==> src/rtl/vending_machine_minor_pkg.sv <==
// Shared definitions for the vending_machine_minor controller:
// widths, product select codes, default prices, accepted coin values,
// the FSM state type and small arithmetic helpers.
package vending_machine_minor_pkg;

    localparam int unsigned MONEY_W = 7;
    localparam int unsigned TOTAL_W = 8;
    localparam int unsigned SEL_W   = 5;
    localparam int unsigned NPROD   = 5;

    // Product select codes; 5..31 are invalid selections
    localparam logic [SEL_W-1:0] SEL_WRAPPERS = 5'd0;
    localparam logic [SEL_W-1:0] SEL_BOTTLES  = 5'd1;
    localparam logic [SEL_W-1:0] SEL_PACKETS  = 5'd2;
    localparam logic [SEL_W-1:0] SEL_CANS     = 5'd3;
    localparam logic [SEL_W-1:0] SEL_TUB      = 5'd4;

    // Default prices
    localparam int unsigned DEF_PRICE_WRAPPERS = 15;
    localparam int unsigned DEF_PRICE_BOTTLES  = 20;
    localparam int unsigned DEF_PRICE_PACKETS  = 30;
    localparam int unsigned DEF_PRICE_CANS     = 40;
    localparam int unsigned DEF_PRICE_TUB      = 55;

    // Coin values accepted when coin checking is built in
    localparam logic [MONEY_W-1:0] COIN_0  = 7'd0;
    localparam logic [MONEY_W-1:0] COIN_5  = 7'd5;
    localparam logic [MONEY_W-1:0] COIN_10 = 7'd10;
    localparam logic [MONEY_W-1:0] COIN_20 = 7'd20;
    localparam logic [MONEY_W-1:0] COIN_50 = 7'd50;

    typedef enum logic [1:0] {
        ST_IDLE   = 2'd0,
        ST_VEND   = 2'd1,
        ST_REFUND = 2'd2
    } vm_state_e;

    // True when the value is one of the accepted coin denominations
    function automatic logic coin_ok(input logic [MONEY_W-1:0] c);
        return (c == COIN_0) || (c == COIN_5) || (c == COIN_10) ||
               (c == COIN_20) || (c == COIN_50);
    endfunction

    // Clamp an 8-bit amount onto the 7-bit change output
    function automatic logic [MONEY_W-1:0] sat7(input logic [TOTAL_W-1:0] v);
        return v[TOTAL_W-1] ? 7'd127 : v[MONEY_W-1:0];
    endfunction

endpackage

==> src/rtl/vm_price_lut.sv <==
// Price lookup: maps a product select code to {valid, price}.
// Ports:
//   sel   in  5  product select code
//   valid out 1  high for codes 0..4
//   price out 7  price of the selected product (0 when invalid)
module vm_price_lut
    import vending_machine_minor_pkg::*;
#(
    parameter int unsigned PRICE_WRAPPERS = DEF_PRICE_WRAPPERS,
    parameter int unsigned PRICE_BOTTLES  = DEF_PRICE_BOTTLES,
    parameter int unsigned PRICE_PACKETS  = DEF_PRICE_PACKETS,
    parameter int unsigned PRICE_CANS     = DEF_PRICE_CANS,
    parameter int unsigned PRICE_TUB      = DEF_PRICE_TUB
) (
    input  logic [SEL_W-1:0]   sel,
    output logic               valid,
    output logic [MONEY_W-1:0] price
);

    always_comb begin
        valid = 1'b1;
        price = '0;
        case (sel)
            SEL_WRAPPERS: price = 7'(PRICE_WRAPPERS);
            SEL_BOTTLES:  price = 7'(PRICE_BOTTLES);
            SEL_PACKETS:  price = 7'(PRICE_PACKETS);
            SEL_CANS:     price = 7'(PRICE_CANS);
            SEL_TUB:      price = 7'(PRICE_TUB);
            default:      valid = 1'b0;
        endcase
    end

endmodule

==> src/rtl/vending_machine_minor.sv <==
// Single-transaction vending controller for five products.
// A transaction is detected when {money, extramoney, sel} changes and the
// coin total is non-zero; one cycle later the controller either pulses one
// dispense flag with change, or refunds the full total.
// Optional feature: define VM_COIN_CHECK_EN to refund any transaction whose
// coins are not one of 0/5/10/20/50.
// Ports:
//   clock           in  1  rising-edge system clock
//   reset           in  1  synchronous active-high reset
//   money           in  7  primary coin value
//   extramoney      in  7  top-up coin value
//   sel             in  5  product select (0..4 valid)
//   change          out 7  change or refund amount (registered, held)
//   wrappers        out 1  dispense pulse, product 0
//   plasticbottles  out 1  dispense pulse, product 1
//   packets         out 1  dispense pulse, product 2
//   cans            out 1  dispense pulse, product 3
//   plastictub      out 1  dispense pulse, product 4
module vending_machine_minor
    import vending_machine_minor_pkg::*;
#(
    parameter int unsigned PRICE_WRAPPERS = DEF_PRICE_WRAPPERS,
    parameter int unsigned PRICE_BOTTLES  = DEF_PRICE_BOTTLES,
    parameter int unsigned PRICE_PACKETS  = DEF_PRICE_PACKETS,
    parameter int unsigned PRICE_CANS     = DEF_PRICE_CANS,
    parameter int unsigned PRICE_TUB      = DEF_PRICE_TUB
) (
    input  logic               clock,
    input  logic               reset,
    input  logic [MONEY_W-1:0] money,
    input  logic [MONEY_W-1:0] extramoney,
    input  logic [SEL_W-1:0]   sel,
    output logic [MONEY_W-1:0] change,
    output logic               wrappers,
    output logic               plasticbottles,
    output logic               packets,
    output logic               cans,
    output logic               plastictub
);

    localparam int unsigned TUPLE_W = 2 * MONEY_W + SEL_W;

    vm_state_e             state;
    logic [TUPLE_W-1:0]    last_tuple;
    logic [MONEY_W-1:0]    pend_change;
    logic [NPROD-1:0]      pend_flags;
    logic [MONEY_W-1:0]    change_r;
    logic [NPROD-1:0]      flags_r;

    logic                  lut_valid;
    logic [MONEY_W-1:0]    lut_price;
    logic [TOTAL_W-1:0]    total_c;
    logic [TUPLE_W-1:0]    tuple_c;
    logic                  coins_ok_c;
    logic                  trigger_c;
    logic                  vend_ok_c;

    vm_price_lut #(
        .PRICE_WRAPPERS (PRICE_WRAPPERS),
        .PRICE_BOTTLES  (PRICE_BOTTLES),
        .PRICE_PACKETS  (PRICE_PACKETS),
        .PRICE_CANS     (PRICE_CANS),
        .PRICE_TUB      (PRICE_TUB)
    ) u_price_lut (
        .sel   (sel),
        .valid (lut_valid),
        .price (lut_price)
    );

`ifdef VM_COIN_CHECK_EN
    assign coins_ok_c = coin_ok(money) && coin_ok(extramoney);
`else
    assign coins_ok_c = 1'b1;
`endif

    // Transaction detection and vend/refund decision for the current inputs
    always_comb begin
        total_c   = TOTAL_W'(money) + TOTAL_W'(extramoney);
        tuple_c   = {money, extramoney, sel};
        trigger_c = (tuple_c != last_tuple) && (total_c != '0);
        vend_ok_c = lut_valid && coins_ok_c && (total_c >= TOTAL_W'(lut_price));
    end

    // FSM: the detecting edge latches the result, the next edge presents it
    always_ff @(posedge clock) begin
        if (reset) begin
            state       <= ST_IDLE;
            last_tuple  <= '0;
            pend_change <= '0;
            pend_flags  <= '0;
            change_r    <= '0;
            flags_r     <= '0;
        end else begin
            last_tuple <= tuple_c;

            case (state)
                ST_VEND: begin
                    flags_r  <= pend_flags;
                    change_r <= pend_change;
                end
                ST_REFUND: begin
                    flags_r  <= '0;
                    change_r <= pend_change;
                end
                default: flags_r <= '0;
            endcase

            if (trigger_c) begin
                if (vend_ok_c) begin
                    state       <= ST_VEND;
                    pend_flags  <= NPROD'(1) << sel[2:0];
                    pend_change <= sat7(total_c - TOTAL_W'(lut_price));
                end else begin
                    state       <= ST_REFUND;
                    pend_flags  <= '0;
                    pend_change <= sat7(total_c);
                end
            end else begin
                state <= ST_IDLE;
            end
        end
    end

    assign change         = change_r;
    assign wrappers       = flags_r[0];
    assign plasticbottles = flags_r[1];
    assign packets        = flags_r[2];
    assign cans           = flags_r[3];
    assign plastictub     = flags_r[4];

endmodule

==> config.mk <==
export PLATFORM = asap7
export DESIGN_NAME = vending_machine_minor
export DESIGN_NICKNAME = d
export VERILOG_FILES = /design/src/rtl/vending_machine_minor_pkg.sv /design/src/rtl/vm_price_lut.sv /design/src/rtl/vending_machine_minor.sv
export SDC_FILE = /design/constraint.sdc
export NUM_CORES = 1
export LEC_CHECK = 0
export BUFFER_PORTS_ARGS = -buffer_cell BUFx3_ASAP7_75t_R
export CAP_MARGIN = 20
export CORE_MARGIN = 1
export CORE_UTILIZATION = 50
export CORNER = WC
export CTS_CLUSTER_SIZE = 8
export DETAILED_ROUTE_END_ITERATION = 8
export PLACE_DENSITY = 0.68
export SLEW_MARGIN = 40
export SYNTH_ARGS = -nofsm -noshare
export SYNTH_HDL_FRONTEND = slang
export SYNTH_SLANG_ARGS = --single-unit
==> constraint.sdc <==
# times in ps, capacitances in fF
create_clock -name clock -period 2150 [get_ports clock]
set_input_delay 322.5 -clock clock [delete_from_list [all_inputs] [get_ports clock]]
set_output_delay 322.5 -clock clock [all_outputs]
set_load 0.5 [all_outputs]
Word-level counts from Yosys, hierarchy flattened:

Cells that the tools add are included.

* bitwise logic cells: 2
* order comparisons: 1
* shift-type cells: 1
* muxes and demuxes: 7
* add/subtract/negate cells: 2
* div/mod/pow operators: 0
* $mul: 0
* eq/ne operators: 7
* reductions and logical operators: 8

Operator list (count)
* $pmux W6 S5: 1
* $mux W7: 3
* $ne A19 B19 Y1: 1
* $eq A5 B2 Y1 const B: 2
* $add A7 B7 Y8: 1
* $ge A8 B7 Y1: 1
* $reduce_bool A8 Y1: 1
* $sub A8 B7 Y8: 1
* $reduce_or A2 Y1: 3
* $eq A5 B1 Y1 const B: 1
* $eq A5 B3 Y1 const B: 1
* $logic_not A5 Y1: 1
* $mux W5: 1
* $reduce_or A5 Y1: 1
* $shl A1 B3 Y5 const A: 1
* $eq A2 B1 Y1 const B: 1
* $eq A2 B2 Y1 const B: 1
* $logic_and A1 B1 Y1: 2
* $mux W2: 1
* $not A1 Y1: 2
* $mux W1: 1

* output and inout port bits: 12
* bits in registers: 45
* ROM bits: 0
* memories: 0
* bits in writable memories: 0
* bits in latches: 0
* word-level logic and storage cells: 34

Logic depth before layout (Yosys ltp):

Gate-level depths: netlist of run 1.

* depth after elaboration: 5
* depth in mapped cells: 16
* depth with buffers taken out: 14

Modules after synthesis:

Synthesis of run 1 repeated with hierarchy kept, for this count alone.

* cell total of the unflattened synthesis: 315
* area total of the unflattened synthesis: 40.766 um2

Modules (own cells, without submodules)
* vending_machine_minor: cells an instance 290, area an instance 38.491 um2, times used 1
* vm_price_lut: cells an instance 25, area an instance 2.274 um2, times used 1

Least setup slack after synthesis of run 1:

OpenSTA, ideal clock, no wires.

* kind: in2reg
* from: in money[0]
* to: reg pend_change[1]
* setup slack: 1230.8 ps
* setup time: 8.2 ps
* arrival time: 910.9 ps
* stages: 16
* data required time: 2141.8 ps
* path buffers: 2
* cell sequence: NAND2x1 FAx1 INVx1 NAND2x1 OA21x2 INVx1 FAx1 INVx1 FAx1 MAJx2 MAJx2 OA21x2 BUFx6f OR3x1 AO32x1 BUFx3

* longest elaborated chain between the ends: 4
* elaborated cells between the ends (all ways): 10

RTL lines
* start: declaration: RTL line vending_machine_minor.sv:30 `input logic [MONEY_W-1:0] money,`
* $add A7 B7 Y8: RTL line vending_machine_minor.sv:78 `total_c = TOTAL_W'(money) + TOTAL_W'(extramoney);`
* $sub A8 B7 Y8 / $ge A8 B7 Y1 (equally long branches): RTL line vending_machine_minor.sv:112, vending_machine_minor.sv:81
* $mux W7 / $logic_and A1 B1 Y1 (equally long branches): RTL line vending_machine_minor_pkg.sv:46, vending_machine_minor.sv:81
* $mux W7: RTL line vending_machine_minor.sv:109 `if (vend_ok_c) begin`
* end signal: assignment: RTL line vending_machine_minor.sv:112 `pend_change <= sat7(total_c - TOTAL_W'(lut_price));`
* end signal: assignment: RTL line vending_machine_minor.sv:116 `pend_change <= sat7(total_c);`
* end: declaration: RTL line vending_machine_minor.sv:45 `logic [MONEY_W-1:0] pend_change;`

Several ways; a longest one is shown, not always the timed one.
A chain may end at the register's enable or synchronous reset.

Final worst setup path of run 1:

* from: in money[0]
* to: reg pend_flags[2]

* longest elaborated chain between the ends: 4
* elaborated cells between the ends (all ways): 7

RTL lines
* $add A7 B7 Y8: RTL line vending_machine_minor.sv:78
* $ge A8 B7 Y1: RTL line vending_machine_minor.sv:81 `vend_ok_c = lut_valid && coins_ok_c && (total_c >= TOTAL_W'(lut_price));`
* $logic_and A1 B1 Y1: RTL line vending_machine_minor.sv:81
* $mux W5: RTL line vending_machine_minor.sv:109
* end signal: assignment: RTL line vending_machine_minor.sv:111 `pend_flags <= NPROD'(1) << sel[2:0];`
* end: declaration: RTL line vending_machine_minor.sv:46 `logic [NPROD-1:0] pend_flags;`

Several ways; a longest one is shown, not always the timed one.

==> metrics, run 1 <==
run status complete, no violations; Clock Path Buffers 2; core box area 75.6 µm²; Least-Margin Pin Slew 140 ps; Via density 6.31; global route total overflow 0; r2r setup slk 1618 ps; area of the die 116 µm²; slowest stage cell, crit path FAx1; Final Cell Area 41.8 µm²; FF-to-FF End pend_change[5]$_SDFFE_PP0P_; # rows 32; wl on M2 224 µm; sequential-to-total area share from yosys stat 34.0%; Initial Util 51.1%; critical path class input port to register; CTS sink cnt 45; Worst VDD drop 0.442 mV; global-route wire length before repair 1.00 mm; Worst Hold Class register to register; crit-path max cell delay 104 ps; hpwl dp 470 µm; max_cap viols 0; largest net degree at the start of global routing 28; R2R depth 7; via count 2328; Static Leakage 0.470 µW; XOR/XNOR share of the synthesized area 15.4%; Routed wire per std cell 1.58 µm; DR WL M3 297 µm; Ys Warns 1; die height 10.8 µm; commonest non-fill, non-tap cells in the layout 45 x DFFHQNx1, 33 x XNOR2x2, 32 x BUFx3; top fanout value on the critical path 10; Total GRT Usage 6.81%; adder-cell share of the synthesized area 4.30%; CTS tree built; Reg clk slew, reported paths 71 ps; WP data arrival 965 ps; Simple-Gate Fraction of Synth Area 23.0%; # diodes 0; flops & latches, synth 45; Power Dens Cells 1120 mW/mm²; CTS Buf Count 5; hold bufs inserted after CTS 0; chip width 10.8 µm; root buffer cell BUFx2; post-CTS sizing 0; Syn Inst Count 292; Max Fclk 1.11 GHz; Hold Vio Cnt, Final 0; ys async rst share 0%; setup TNS 0 ps; Iter 0 DRT Violations 63; fraction of layout cells with a size suffix above 1 47.2%; Setup Skew 9.93 ps; Final setup viols 0; unrepaired setup endpoints after global routing false; CP startpoint kind input port; Synth Area per Inst 0.132 µm²; Skew-Pair Late Insertion Delay 86 ps; gpl congestion 0.503; I/O Buffers 32; router iterations before antenna repair 4; crit end category register; crit share post-route 41.9%; area grow syn2layout 8.26%; H-tree Lvls 2; reg2reg start last_tuple[9]$_SDFF_PP0_; remaining antenna violation count 0; post-synthesis cell type count 34; Syn Std Cell Area 38.6 µm²; crit-path cells BUFx3 -> NAND2x1 -> FAx1 -> INVx1 -> NAND2x1 -> OA21x2 -> INVx1 -> FAx1 -> INVx1 -> FAx1 -> MAJx2 -> MAJx2 -> OA21x2 -> AND4x2 -> OA21x2; crit path launch money[0]; Most used DFF post-synth DFFHQNx1; I/O pin total 33; compound-cell area share of the yosys netlist 13.5%; Final Max Tran Viols 0; Placement Cell Area 40.9 µm²; net count after synthesis 316; largest family of logic cells by synthesized area simple AND/OR/NAND/NOR gates; Worst Setup EP pend_flags[2]$_SDFFE_PP0P_; # Post-CTS Setup Buffers 0; Worst Path Required 2214 ps; NumNets Final 328; vias in the first global route 2312; Residual DRC 0; final WL 584 µm; Max-slew headroom 56.2%; M4 routed WL 44 µm; post-layout min period 900 ps; most common cell after layout, fill and taps aside DFFHQNx1
==> cells by family (layout without fill, tap and decap cells) <==
group	count (synthesis)	count (layout)
compound gates	44	44
xor+xnor	37	37
fa+ha+maj	11	11
buf+inv	57	70
flops	45	45
simple gates	98	98
==> critical path: cells and delay by family <==
family	cells	cell delay, ps
and+or+nand+nor	3	112
adders and majority gates	5	288
AOI/OAI and AO/OA	3	122
buffers and inverters	4	118
==> cells in the mapped netlist (8+ instances only) <==
library cell | count | share of area, %
AND2x2 | 27 | 6.1
OR4x1 | 9 | 2.4
OA21x2 | 10 | 2.6
OA211x2 | 9 | 2.7
NOR2x1 | 14 | 3.2
INVx1 | 29 | 3.3
OR3x1 | 16 | 3.6
NAND2x1 | 12 | 2.7
XNOR2x2 | 33 | 14
MAJx2 | 8 | 2.7
DFFHQNx1 | 45 | 34
BUFx2 | 15 | 2.8
AO32x1 | 8 | 2.4
==> sequential cells by signal (all words and copies together), names as in the netlist <==
register / count
last_tuple: 19
change: 7
pend_change: 7
flags_r: 5
state: 2
pend_flags: 5
==> final cells by class <==
cell class                      instances  area [µm²]
Clock inverter                          2       0.175
Tap cell                               64        1.87
Clock buffer                            6       0.802
Multi-Input combinational cell        190        21.7
Sequential cell                        45        13.1
Inverter                               29        1.27
Fill cell                             395        33.8
Timing Repair Buffer                   33        2.87
==> worst min path at each step <==
stage                                     startpoint               endpoint  slack, ps  depth (start not counted)
after floorplan           pend_flags[0]$_SDFFE_PP0P_  flags_r[0]$_SDFF_PP0_         76                          1
after global placement    pend_flags[0]$_SDFFE_PP0P_  flags_r[0]$_SDFF_PP0_         80                          1
after detailed placement  pend_flags[4]$_SDFFE_PP0P_  flags_r[4]$_SDFF_PP0_         81                          1
after CTS                 pend_flags[4]$_SDFFE_PP0P_  flags_r[4]$_SDFF_PP0_         72                          1
after global routing      pend_flags[4]$_SDFFE_PP0P_  flags_r[4]$_SDFF_PP0_         76                          1
final                     pend_flags[4]$_SDFFE_PP0P_  flags_r[4]$_SDFF_PP0_         70                          1
==> routing by layer <==
metal | vias up | share of wire [%] | GRT usage [%]
M3 | 89 | 51 | 14.5
M7 | - | 0 | 0
M2 | 1237 | 38 | 14.1
M4 | 21 | 7.5 | 2.42
M5 | 0 | 3.1 | 1.96
M6 | 0 | 0 | 0
M1 | 981 | - | -
==> per-stage QoR <==
step,power [µW],worst slack [ps],instances,hold slack [ps],util (%)
after global placement,35.0,1176,361,79.7,54.1
after CTS,47.3,1253,369,72.1,55.3
final,47.0,1250,369,70.4,55.3
after floorplan,33.7,1231,292,76.2,-
after detailed placement,35.0,1157,361,80.7,54.1
after global routing,48.6,1229,369,76.4,55.3
==> power by group <==
group	switching, µW	internal, µW	total (µW)
logic	5.39	6.98	12.7
clock network	6.83	5.98	12.8
registers	0.627	20.8	21.5
Power figures use the tool's default switching activity.
==> run 2, diff against run 1 <==
Settings changed: ABC_AREA set to 1, PLACE_DENSITY 0.68 to 0.71.
Clock period 2150 ps to 730 ps, I/O delays scaled along.
==> metrics, run 2 <==
crit share post-route 87.9%; # diodes 0 (unchanged); max_cap viols 0 (unchanged); Global Route M2 Usage 13.5% (was 14.1%); main area contributors after synthesis DFFHQNx1 32%, NAND2x1 7.9%, AND2x2 6.8% (was DFFHQNx1 34%, XNOR2x2 14%, AND2x2 6.1%); Final Max Tran Viols 0 (unchanged); via count 2399 (was 2328); Reg clk slew, reported paths 64 ps (was 71 ps); Iter 0 DRT Violations 44 (was 63); FF-to-FF End pend_flags[4]$_SDFFE_PP0P_ (was pend_change[5]$_SDFFE_PP0P_); Skew-Pair Late Insertion Delay 85 ps (was 86 ps); router iterations before antenna repair 3 (was 4); Max-slew headroom 54.2% (was 56.2%); Final setup viols 0 (unchanged); Syn Std Cell Area 40.9 µm² (was 38.6 µm²); post-synthesis cell type count 30 (was 34); Ys Warns 1 (unchanged); DP Cell Count 416 (was 361); crit end category register (unchanged); most common cell after layout, fill and taps aside INVx1 (was DFFHQNx1); CP startpoint kind input port (unchanged); Commonest cells post-synth 47 x INVx1, 45 x DFFHQNx1, 37 x NAND2x1 (was 45 x DFFHQNx1, 33 x XNOR2x2, 29 x INVx1); WP data arrival 703 ps (was 965 ps); root buffer cell BUFx2 (unchanged); M4 routed WL 37 µm (was 44 µm); core box area 79.9 µm² (was 75.6 µm²); CTS sink cnt 45 (unchanged); most frequent cell after synthesis INVx1 (was DFFHQNx1); Clock Path Buffers 2 (unchanged); H-tree Lvls 2 (unchanged); Static Leakage 0.510 µW (was 0.470 µW); critical path class input port to register (unchanged); Setup Skew 8.95 ps (was 9.93 ps); crit-path max cell delay 81 ps (was 104 ps); M4 GRT Util 2.40% (was 2.42%); fraction of layout cells with a size suffix above 1 39.2% (was 47.2%); Max Fclk 1.56 GHz; Worst Path Required 792 ps (was 2214 ps); largest net degree at the start of global routing 19 (was 28); Residual DRC 0 (unchanged); ys async rst share 0% (unchanged); Setup WS post-layout 88.5 ps (was 1250 ps); wl on M2 234 µm (was 224 µm); r2r setup slk 294 ps (was 1618 ps); slowest stage cell, crit path FAx1 (unchanged); I/O Buffers 32 (unchanged); remaining antenna violation count 0 (unchanged); Routed wire per std cell 1.39 µm (was 1.58 µm); chip width 11.0 µm (was 10.8 µm); Via density 5.63 (was 6.31); Worst Hold Class input port to register (was register to register); # Post-CTS Setup Buffers 0 (unchanged); post-synth top area share 32.1% (was 34.0%); GR peak layer M3 (unchanged); Most used DFF post-synth DFFHQNx1 (unchanged); Total GRT Usage 6.50% (was 6.81%); Power Dens Cells 3060 mW/mm² (was 1120 mW/mm²); global route total overflow 0 (unchanged); CTS tree built (unchanged); final WL 591 µm (was 584 µm); Synth Area per Inst 0.124 µm² (was 0.132 µm²); max FFs per register 19 (unchanged); area of the die 122 µm² (was 116 µm²); setup TNS 0 ps (unchanged); Least-Margin Pin Slew 147 ps (was 140 ps); die height 11.0 µm (was 10.8 µm); Final Non-Filler Cells 426 (was 369); R2R depth 9 (was 7); vias in the first global route 2445 (was 2312); Initial Util 51.2% (was 51.1%); post-layout min period 641 ps; top fanout value on the critical path 9 (was 10); pre-CTS WS -6.27 ps (was 1157 ps); hpwl dp 485 µm (was 470 µm); M3 Track Usage GR 13.8% (was 14.5%); unrepaired setup endpoints after global routing false (unchanged); area grow syn2layout 11.0% (was 8.26%); NumNets Final 383 (was 328); # rows 33 (was 32); crit path launch money[0] (unchanged); net count after synthesis 355 (was 316); Worst VDD drop 0.784 mV (was 0.442 mV); flops & latches, synth 45 (unchanged); run status complete, no violations (unchanged); crit-path cells BUFx3 -> NAND2x2 -> FAx1 -> INVx1 -> AO22x1 -> FAx1 -> INVx1 -> FAx1 -> INVx1 -> MAJx2 -> OAI21x1 -> OAI21x1 -> NAND2x1 -> OAI21x1 -> AOI21x1 (was BUFx3 -> NAND2x1 -> FAx1 -> INVx1 -> NAND2x1 -> OA21x2 -> INVx1 -> FAx1 -> INVx1 -> FAx1 -> MAJx2 -> MAJx2 -> OA21x2 -> AND4x2 -> OA21x2); Most flops, register last_tuple (unchanged); reg2reg start last_tuple[3]$_SDFF_PP0_ (was last_tuple[9]$_SDFF_PP0_); hold bufs inserted after CTS 0 (unchanged); DR WL M3 304 µm (was 297 µm); I/O pin total 33 (unchanged); global-route wire length before repair 1.04 mm (was 1.00 mm); Worst Setup EP pend_change[3]$_SDFFE_PP0P_ (was pend_flags[2]$_SDFFE_PP0P_); CTS Buf Count 5 (unchanged); commonest non-fill, non-tap cells in the layout 47 x INVx1, 45 x DFFHQNx1, 37 x NAND2x1 (was 45 x DFFHQNx1, 33 x XNOR2x2, 32 x BUFx3); post-CTS sizing 0 (unchanged); area leader, netlist DFFHQNx1 (unchanged); gpl congestion 0.527 (was 0.503); Syn Inst Count 331 (was 292); sequential-to-total area share from yosys stat 32.1% (was 34.0%); Hold Vio Cnt, Final 0 (unchanged)
[run 2: cell types whose count changed after synthesis, moves of 8 or more]
| cell | previous run | this run |
|---|---|---|
| AOI21x1 | 2 | 16 |
| XOR2x2 | 3 | 16 |
| NAND2x1 | 12 | 37 |
| OAI21x1 | 3 | 18 |
| AO32x1 | 8 | 0 |
| NOR2x1 | 14 | 26 |
| XNOR2x2 | 33 | 14 |
| OR4x1 | 9 | 0 |
| INVx1 | 29 | 47 |
| OR3x1 | 16 | 4 |
[run 2: cells by family (layout without fill, tap and decap cells)]
kind of cell | Yosys count | in the layout | share of synthesized area, %
AOI/OAI and AO/OA | 63 | 63 | 17.6
adders and majority gates | 7 | 7 | 2.78
and+or+nand+nor | 116 | 116 | 26.0
buffers and inverters | 69 | 98 | 9.41
DFF | 45 | 45 | 32.1
xor gates and xnor gates | 31 | 31 | 12.2
[run 2: worst min path at each step]
stage / startpoint / end / slack [ps] / cells past startpoint
2_1_floorplan: pend_flags[1]$_SDFFE_PP0P_ / flags_r[1]$_SDFF_PP0_ / 93 / 2
3_3_place_gp: pend_flags[2]$_SDFFE_PP0P_ / flags_r[2]$_SDFF_PP0_ / 94 / 2
4_1_cts: sel[4] / last_tuple[4]$_SDFF_PP0_ / 45 / 2
5_1_grt: sel[4] / last_tuple[4]$_SDFF_PP0_ / 39 / 2
6_report: sel[4] / last_tuple[4]$_SDFF_PP0_ / 47 / 2
3_5_place_dp: pend_flags[2]$_SDFFE_PP0P_ / flags_r[2]$_SDFF_PP0_ / 95 / 2
[run 2: power breakdown]
part	internal [µW]	leakage, µW	switching (µW)	total, µW
combinational	21.3	0.371	21.6	43.3
clock	12.8	0.0126	19.4	32.2
sequential	61.3	0.126	1.72	63.2
[run 2: per-layer routing]
metal | vias up | part of all wire [%]
M4 | 16 | 6.3
M1 | 1071 | -
M2 | 1246 | 40
M3 | 66 | 51
M7 | - | 0
M5 | 0 | 2.4
M6 | 0 | 0
[run 2: layout make-up]
type,count,area [µm²]
Clock buffer,7,0.685
Clock inverter,1,0.102
Fill cell,447,34.5
Inverter,51,2.29
Multi-Input combinational cell,217,23.9
Sequential cell,45,13.1
Tap cell,66,1.92
Timing Repair Buffer,39,3.34
[run 2: stage by stage]
stage / power (µW) / utilization [%] / instance area, µm² / hold slack (ps)
floorplan: 103 / - / 40.9 / 92.9
global placement: 109 / 55.6 / 44.4 / 93.9
detailed placement: 109 / 55.6 / 44.4 / 95.3
CTS: 140 / 56.6 / 45.2 / 44.8
global route: 143 / 56.8 / 45.4 / 38.9
finish: 139 / 56.8 / 45.4 / 47.3
[run 2: critical path, delay by kind of cell]
kind            cells  cell delay, ps
compound gates      5             185
simple gates        2              65
buf+inv             4             126
fa+ha+maj           4             215
